$ cat src/rtl/rst_seq.sv
// rst_seq: power-on / software reset sequencer.
// Ports:
//   clk        - clock, rising edge
//   rst_n      - async active-low reset
//   sw_rst_req - software reset request (level)
//   hold       - freezes channel release
//   rst_out_n  - per-channel active-low resets
//   rel_cnt    - channels currently released
//   seq_done   - all channels released
//   busy       - sequencer not finished
module rst_seq #(
    parameter int NUM_CH      = 4,
    parameter int SYNC_STAGES = 2,
    parameter int DELAY_W     = 8,
    parameter int GAP         = 16,
    parameter int ASSERT_CYC  = 8
) (
    input  logic                          clk,
    input  logic                          rst_n,
    input  logic                          sw_rst_req,
    input  logic                          hold,
    output logic [NUM_CH-1:0]             rst_out_n,
    output logic [$clog2(NUM_CH+1)-1:0]   rel_cnt,
    output logic                          seq_done,
    output logic                          busy
);

    localparam int CW = $clog2(NUM_CH + 1);

    localparam logic [DELAY_W-1:0] GAP_M1 = DELAY_W'(GAP - 1);
    localparam logic [DELAY_W-1:0] ASC_M1 = DELAY_W'(ASSERT_CYC - 1);
    localparam logic [CW-1:0]      LAST   = CW'(NUM_CH - 1);

    typedef enum logic [1:0] {
        S_SYNC,
        S_WAIT,
        S_ASSERT,
        S_DONE
    } state_t;

    state_t                 r_state;
    state_t                 w_state_nxt;
    logic [SYNC_STAGES-1:0] r_sync;
    logic [SYNC_STAGES-1:0] w_sync_nxt;
    logic [DELAY_W-1:0]     r_cnt;
    logic [DELAY_W-1:0]     w_cnt_nxt;
    logic [CW-1:0]          r_idx;
    logic [CW-1:0]          w_idx_nxt;
    logic [NUM_CH-1:0]      r_rst_n;
    logic [NUM_CH-1:0]      w_rst_n_nxt;
    logic [NUM_CH-1:0]      w_rel_mask;

    assign w_rel_mask = NUM_CH'(1) << r_idx;

    always_ff @(posedge clk or negedge rst_n) begin
        if (!rst_n) begin
            r_state <= S_SYNC;
            r_sync  <= '0;
            r_cnt   <= '0;
            r_idx   <= '0;
            r_rst_n <= '0;
        end else begin
            r_state <= w_state_nxt;
            r_sync  <= w_sync_nxt;
            r_cnt   <= w_cnt_nxt;
            r_idx   <= w_idx_nxt;
            r_rst_n <= w_rst_n_nxt;
        end
    end

    always_comb begin
        w_state_nxt = r_state;
        w_sync_nxt  = {r_sync[SYNC_STAGES-2:0], 1'b1};
        w_cnt_nxt   = r_cnt;
        w_idx_nxt   = r_idx;
        w_rst_n_nxt = r_rst_n;
        unique case (r_state)
            S_SYNC: begin
                // leave on the edge the last sync flop first goes high
                if (w_sync_nxt[SYNC_STAGES-1] && !r_sync[SYNC_STAGES-1]) begin
                    w_state_nxt = S_WAIT;
                    w_cnt_nxt   = '0;
                    w_idx_nxt   = '0;
                end
            end
            S_WAIT: begin
                if (sw_rst_req) begin
                    // request wins over a release on the same edge
                    w_state_nxt = S_ASSERT;
                    w_cnt_nxt   = '0;
                    w_idx_nxt   = '0;
                    w_rst_n_nxt = '0;
                end else if (!hold) begin
                    if (r_cnt == GAP_M1) begin
                        w_rst_n_nxt = r_rst_n | w_rel_mask;
                        w_idx_nxt   = r_idx + CW'(1);
                        w_cnt_nxt   = '0;
                        if (r_idx == LAST) begin
                            w_state_nxt = S_DONE;
                        end
                    end else begin
                        w_cnt_nxt = r_cnt + DELAY_W'(1);
                    end
                end
            end
            S_ASSERT: begin
                if (sw_rst_req) begin
                    w_cnt_nxt = '0;
                end else if (r_cnt == ASC_M1) begin
                    w_state_nxt = S_WAIT;
                    w_cnt_nxt   = '0;
                    w_idx_nxt   = '0;
                end else begin
                    w_cnt_nxt = r_cnt + DELAY_W'(1);
                end
            end
            S_DONE: begin
                if (sw_rst_req) begin
                    w_state_nxt = S_ASSERT;
                    w_cnt_nxt   = '0;
                    w_idx_nxt   = '0;
                    w_rst_n_nxt = '0;
                end
            end
            default: begin
                w_state_nxt = S_SYNC;
            end
        endcase
    end

    assign rst_out_n = r_rst_n;
    assign rel_cnt   = r_idx;
    assign seq_done  = (r_state == S_DONE);
    assign busy      = (r_state != S_DONE);

endmodule

$ cat config.mk
export PLATFORM = ihp-sg13g2
export DESIGN_NAME = rst_seq
export DESIGN_NICKNAME = d
export VERILOG_FILES = /design/src/rtl/rst_seq.sv
export SDC_FILE = /design/constraint.sdc
export NUM_CORES = 1
export LEC_CHECK = 0
export BUFFER_PORTS_ARGS = -buffer_cell sg13g2_buf_2
export CORE_AREA = 25 25 88 91
export DETAILED_ROUTE_END_ITERATION = 10
export DIE_AREA = 0 0 113 116
export GPL_TIMING_DRIVEN = 0
export HOLD_SLACK_MARGIN = 0.05
export PLACE_DENSITY_LB_ADDON = 0.05
export SYNTH_ARGS = -nofsm -noshare
export SYNTH_HDL_FRONTEND = slang
export SYNTH_SLANG_ARGS = --single-unit
$ cat constraint.sdc
create_clock -name clk -period 1.45 [get_ports clk]
set_input_delay 0.0725 -clock clk [delete_from_list [all_inputs] [get_ports clk]]
set_output_delay 0.0725 -clock clk [all_outputs]
set_load 0.01 [all_outputs]
==> flow_summary_export.csv, run 1 <==
group,metric,value,unit
floorplan,die_w,113,um
setup_path,critPathCaptureType,"flip-flop",
status,run_status,"finished, final reports clean",
floorplan,fp-row-count,17,
setup_path,worstPathRequired,1510,ps
floorplan,dieArea,13100,um^2
global_routing,antenna_found_initial,0,
setup_path,cp.arrival,1320,ps
place,post-dp-hpwl,2630,um
cts,clock_path_buffers,2,
yosys,syn_area,1950,um^2
layout,drive_gt1_share,19.9,%
power_and_ir_drop,p_int,1.01,mW
power_and_ir_drop,vdd_ir_drop_max,4240,uV
setup_path,cp_max_fo,7,
sta,hold_viol,0,
power_and_ir_drop,p_switching,391,uW
routing,route.layer.metal2.wl,1910,um
sta,rsz0062_at_grt,"false",
min_path,hold_class,"in -> reg",
floorplan,initial_core_util,48.5,%
cts,cts.sinks,19,
power_and_ir_drop,leakagePower,126,nW
sta,max_freq,0.789,GHz
yosys,ys_ff_latch,19,
sta,slew_viol_final,0,
sta,worst_slack,183,ps
global_routing,grt_max_degree,9,
global_routing,grt_pass1_vias,885,
cts,clk_latency,190,ps
yosys,netlist_instances,118,
routing,drtIter0Drc,54,
cts,postCtsSetupRepairBufs,0,
cts,htree_levels,2,
power_and_ir_drop,power_density,656,nW/um^2
sta,finalCriticalPeriod,1270,ps
job,maxCapViolCount,0,
cts,cts_tree,"done",
sta,fin_worst_hold_slack,70.5,ps
setup_path,cp-start-kind,"flip-flop",
setup_path,worstSetupPathType,"reg -> reg",
sta,setup_viol,0,
place,port_buffers,12,
global_routing,globalRouteOverflowTotal,0,
layout,diodes,0,
cts,clk_pin_slew,60,ps
yosys,synth_area_leaders,"dfrbpq_1 48%, mux2_1 6.5%, o21ai_1 6.5%",
power_and_ir_drop,power.share.combinational,29.4,%
cts,cts_root_buffer,"buf_2",
cts,hold_buffers,0,
sta,fin_worst_skew,6.76,ps
layout,final_net_count,146,
place,dp_slack,87.2,ps
routing,wl_metal3,1540,um
sta,fin_setup_tns,0,ps
power_and_ir_drop,power,1.41,mW
yosys,yosysUniqueCellTypes,29,
routing,routedWlPerCell,24.6,um
place,place_congestion,0.488,
floorplan,tap_cells,0,
yosys,syn_area_per_cell,16.5,um^2
yosys,synth_top_area_cell,"dfrbpq_1",
yosys,synthesis.nets,122,
floorplan,die_y,116,um
layout,area_growth,10.3,%
global_routing,grt_pass1_wl,5620,um
cts,cts_buffers,5,
routing,viasPerCell,6.30,
sta,tightest_slew,359,ps
routing,ant_nets,0,
power_and_ir_drop,seqPwrFrac,57.7,%
yosys,yosysWarningCount,1,
yosys,synth_top_area_share,47.9,%
routing,dr_wl_metal4,23,um
power_and_ir_drop,swShare,27.8,%
floorplan,pin_count,13,
routing,via_count,888,
yosys,synth_seq_area_share,47.9,%
sta,slew_headroom,85.7,%
routing,wirelength,3470,um
global_routing,track_usage,3.95,%
power_and_ir_drop,pwr-share-clk,12.9,%
sta,period_share,87.4,%
layout,fillers,231,
sta,drv_fanout,0,
cts,cts_resized,0,
routing,first_pass_iters,4,
routing,drcViolationCount,0,
floorplan,core_area,4010,um^2
layout,postLayoutCoreUtil,53.5,%
-- cell usage in the layout, fill, tap and decap left out, drive strengths merged, types with 2 or more instances in the layout --
cell type	count
a21oi	8
dfrbpq	19
nand2	12
buf	26
and4	3
nand2b	3
nor4	3
a22oi	2
mux2	7
nor2	4
inv	11
a21o	2
nor2b	2
nor3	3
or4	2
nand3	3
and2	4
o21ai	14
nand4	3
and3	6
-- layer usage --
layer	GRT usage [%]	part of all wire (%)
Metal3	6.08	44
Metal2	10.1	55
Metal4	0	0.66
Metal5	0	0
-- logic make-up (layout without fill, tap and decap cells) --
| logic type | Yosys count | in the layout | synth area share, % |
|---|---|---|---|
| AND/OR/NAND/NOR | 50 | 50 | 26.4 |
| AO/OA/AOI/OAI | 26 | 26 | 12.7 |
| flip-flops | 19 | 19 | 47.9 |
| buffers and inverters | 14 | 37 | 5.41 |
| multiplexers | 7 | 7 | 6.53 |
| other | 1 | 1 | 0.373 |
| XOR/XNOR | 1 | 1 | 0.746 |
-- critical path, stage by stage, from the launching register on --
cell and delay [ps]:
dfrbpq_1 260, nand4_1 350, nor4_1 310, a22oi_1 150
o21ai_1 60
-- power by group through the flow --
stage | combinational (mW) | clock (mW) | sequential, mW
CTS | 0.410 | 0.193 | 0.811
global placement | 0.386 | 0 | 0.822
detailed placement | 0.408 | 0 | 0.824
finish | 0.413 | 0.182 | 0.811
floorplan | 0.296 | 0 | 0.811
global route | 0.465 | 0.215 | 0.818
-- registers in the layout (all words and copies together), names as in the netlist --
name / cells
r_state: 2
r_cnt: 8
rst_out_n: 4
rel_cnt: 3
r_sync: 2
-- final timing paths --
| check | startpoint | end | slack [ps] | cells after the start |
|---|---|---|---|---|
| hold / removal | sw_rst_req | rst_out_n[3] | 70 | 2 |
| max in group asynchronous | rst_n | rel_cnt[0] | 920 | 3 |
| min in group asynchronous | rst_n | rst_out_n[3] | 230 | 2 |
| setup reg to reg | r_cnt[0] | rel_cnt[1] | 180 | 4 |
| hold reg to reg | r_sync[0] | r_sync[1] | 230 | 0 |
| setup / recovery | r_cnt[0] | rel_cnt[1] | 180 | 4 |
-- cells in the mapped netlist, drive strengths merged --
cell type	count
a21o	2
a21oi	8
a22oi	2
and2	4
and3	6
and4	3
buf	4
dfrbpq	19
inv	10
mux2	7
nand2	12
nand2b	3
nand3	3
nand4	3
nor2	4
nor2b	2
nor3	3
nor4	3
o21ai	14
or2	1
or3	1
or4	2
tiehi	1
xor2	1
-- metrics by stage --
step / std cells / instance area (um^2)
2_1_floorplan: 118 / 1950
3_3_place_gp: 130 / 2050
3_5_place_dp: 135 / 2090
4_1_cts: 141 / 2140
5_1_grt: 141 / 2140
6_report: 141 / 2140
-- layout make-up --
type / count / area [um^2] / area share, %
inverter: 10 / 54.4 / 2.54
clock inverter: 1 / 5.44 / 0.254
timing repair buffer: 17 / 149 / 6.94
multi-input combinational: 84 / 902 / 42.0
tie: 1 / 7.26 / 0.338
buffer: 4 / 50.8 / 2.37
clock buffer: 5 / 45.4 / 2.12
sequential: 19 / 931 / 43.4
No activity file was read; power rests on OpenSTA's default activity.
==> run 2, diff against run 1 <==
Settings changed: CELL_PAD_IN_SITES_DETAIL_PLACEMENT set to 0, CELL_PAD_IN_SITES_GLOBAL_PLACEMENT set to 2, CORE_AREA 25 25 88 91 to unset, CORE_MARGIN set to 25, CORE_UTILIZATION set to 38, DIE_AREA 0 0 113 116 to unset.
==> flow_summary_export.csv, run 2 (synthesis gave the netlist of run 1 again) <==
group,metric,value,unit
global_routing,grt_pass1_vias,935,
setup_path,critPathCaptureType,"flip-flop",
floorplan,pin_count,13,
setup_path,cp.arrival,1320,ps
layout,final_net_count,146,
cts,cts_root_buffer,"buf_4",
sta,finalCriticalPeriod,1250,ps
routing,viasPerCell,6.50,
routing,wirelength,3430,um
routing,drcViolationCount,0,
setup_path,critPathBufInv,3,
power_and_ir_drop,power_density,681,nW/um^2
floorplan,die_y,122,um
cts,clock_path_buffers,2,
layout,final_cells,141,
cts,cts_buffers,5,
sta,tightest_slew,336,ps
routing,routed.top_layer,"Metal4",
cts,clk_latency,190,ps
layout,diodes,0,
global_routing,grt_max_degree,9,
layout,final_cell_mix,"19 x dfrbpq_1, 17 x buf_2, 14 x o21ai_1",
job,maxCapViolCount,0,
floorplan,initial_core_util,40.2,%
power_and_ir_drop,leakagePower,177,nW
cts,cts_tree,"done",
layout,largest_register,"r_cnt",
setup_path,cp-start-kind,"flip-flop",
global_routing,grt_pass1_wl,5690,um
cts,clk_pin_slew,40,ps
sta,hold_viol,0,
layout,largest_reg_flops,8,
sta,max_freq,0.799,GHz
routing,route.layer.metal2.wl,1750,um
cts,htree_levels,2,
floorplan,die_w,122,um
setup_path,cp_top_family,"buffers and inverters",
sta,period_share,86.3,%
sta,fin_worst_skew,3.47,ps
sta,fin_setup_tns,0,ps
layout,layout_commonest_cell,"dfrbpq_1",
setup_path,cp_max_fo,8,
sta,slew_headroom,86.6,%
layout,area_growth,11.7,%
power_and_ir_drop,vdd_ir_drop_max,2250,uV
cts,cts.sinks,19,
place,post-dp-hpwl,2580,um
floorplan,tap_cells,0,
global_routing,antenna_found_initial,0,
routing,first_pass_iters,4,
global_routing,globalRouteOverflowTotal,0,
setup_path,crit_chain,"or2_1 -> a22oi_1 -> buf_2 -> buf_8 -> buf_2 -> nand4_1 -> o21ai_1",
setup_path,critPathMostFrequentCell,"buf_2",
min_path,hold_class,"in -> reg",
sta,drv_fanout,0,
floorplan,core_area,4830,um^2
global_routing,track_usage,3.68,%
sta,setup_viol,0,
setup_path,worstSetupPathType,"reg -> reg",
layout,drive_gt1_share,19.9,%
routing,via_count,917,
routing,dr_wl_metal4,84,um
setup_path,worstPathRequired,1510,ps
setup_path,crit_slowest_cell,"dfrbpq_1",
setup_path,max_stage_delay,240,ps
place,port_buffers,12,
place,dp_cells,135,
routing,routedWlPerCell,24.3,um
floorplan,fp-row-count,18,
routing,drtIter0Drc,64,
routing,wl_metal3,1590,um
routing,ant_nets,0,
floorplan,dieArea,14800,um^2
place,place_congestion,0.463,
sta,rsz0062_at_grt,"false",
status,run_status,"finished, final reports clean",
sta,slew_viol_final,0,
[run 2: worst paths after layout]
path | from | endpoint | slack, ps | cells after the start
setup reg to reg | r_state[1] | r_cnt[4] | 200 | 7
min in group asynchronous | rst_n | r_cnt[3] | 190 | 2
hold reg to reg | r_sync[0] | r_sync[1] | 220 | 0
setup / recovery | r_state[1] | r_cnt[4] | 200 | 7
hold / removal | sw_rst_req | rst_out_n[3] | 80 | 2
max in group asynchronous | rst_n | r_cnt[4] | 940 | 3
[run 2: final cells by class]
class / count / area, um^2
fill: 294 / 2660
sequential: 19 / 931
multi-input combinational: 84 / 902
timing repair buffer: 17 / 149
clock buffer: 5 / 72.6
inverter: 10 / 54.4
buffer: 4 / 50.8
tie: 1 / 7.26
clock inverter: 1 / 5.44
[run 2: through the flow]
stage               total power [mW]  hold WS (ps)  util [%]  setup slack [ps]  instance area (um^2)
floorplan                       1.11           149         -               404                  1950
global placement                1.22           208      42.5               191                  2050
detailed placement              1.23           205      43.2              92.0                  2090
CTS                             1.49          76.4      44.9              59.8                  2170
global route                    1.57          80.3      44.9              37.0                  2170
finish                          1.48          81.1      44.9               198                  2170
[run 2: report_power, final]
group,total (mW),switching [mW],internal (mW)
Combinational,0.413,0.239,0.173
Sequential,0.813,0.0384,0.774
Clock,0.253,0.124,0.129
[run 2: worst reg2reg max path: cells and delay by family (launching register included)]
family	cells	stage delay (ps)
buffers and inverters	3	350
AOI/OAI and AO/OA	2	200
and+or+nand+nor	2	330
DFF	1	240
[run 2: per-layer routing]
layer / vias to the layer above / GRT usage, %
Metal5: - / 0
Metal2: 425 / 9.21
Metal3: 16 / 5.88
Metal4: 0 / 0
Metal1: 476 / -
[run 2: timing repair]
action	in CTS	in global routing
hold buffers	0	0
endpoints found under the hold margin	0	0
resized for setup	0	2
setup endpoints to repair	0	5
setup buffers	0	0
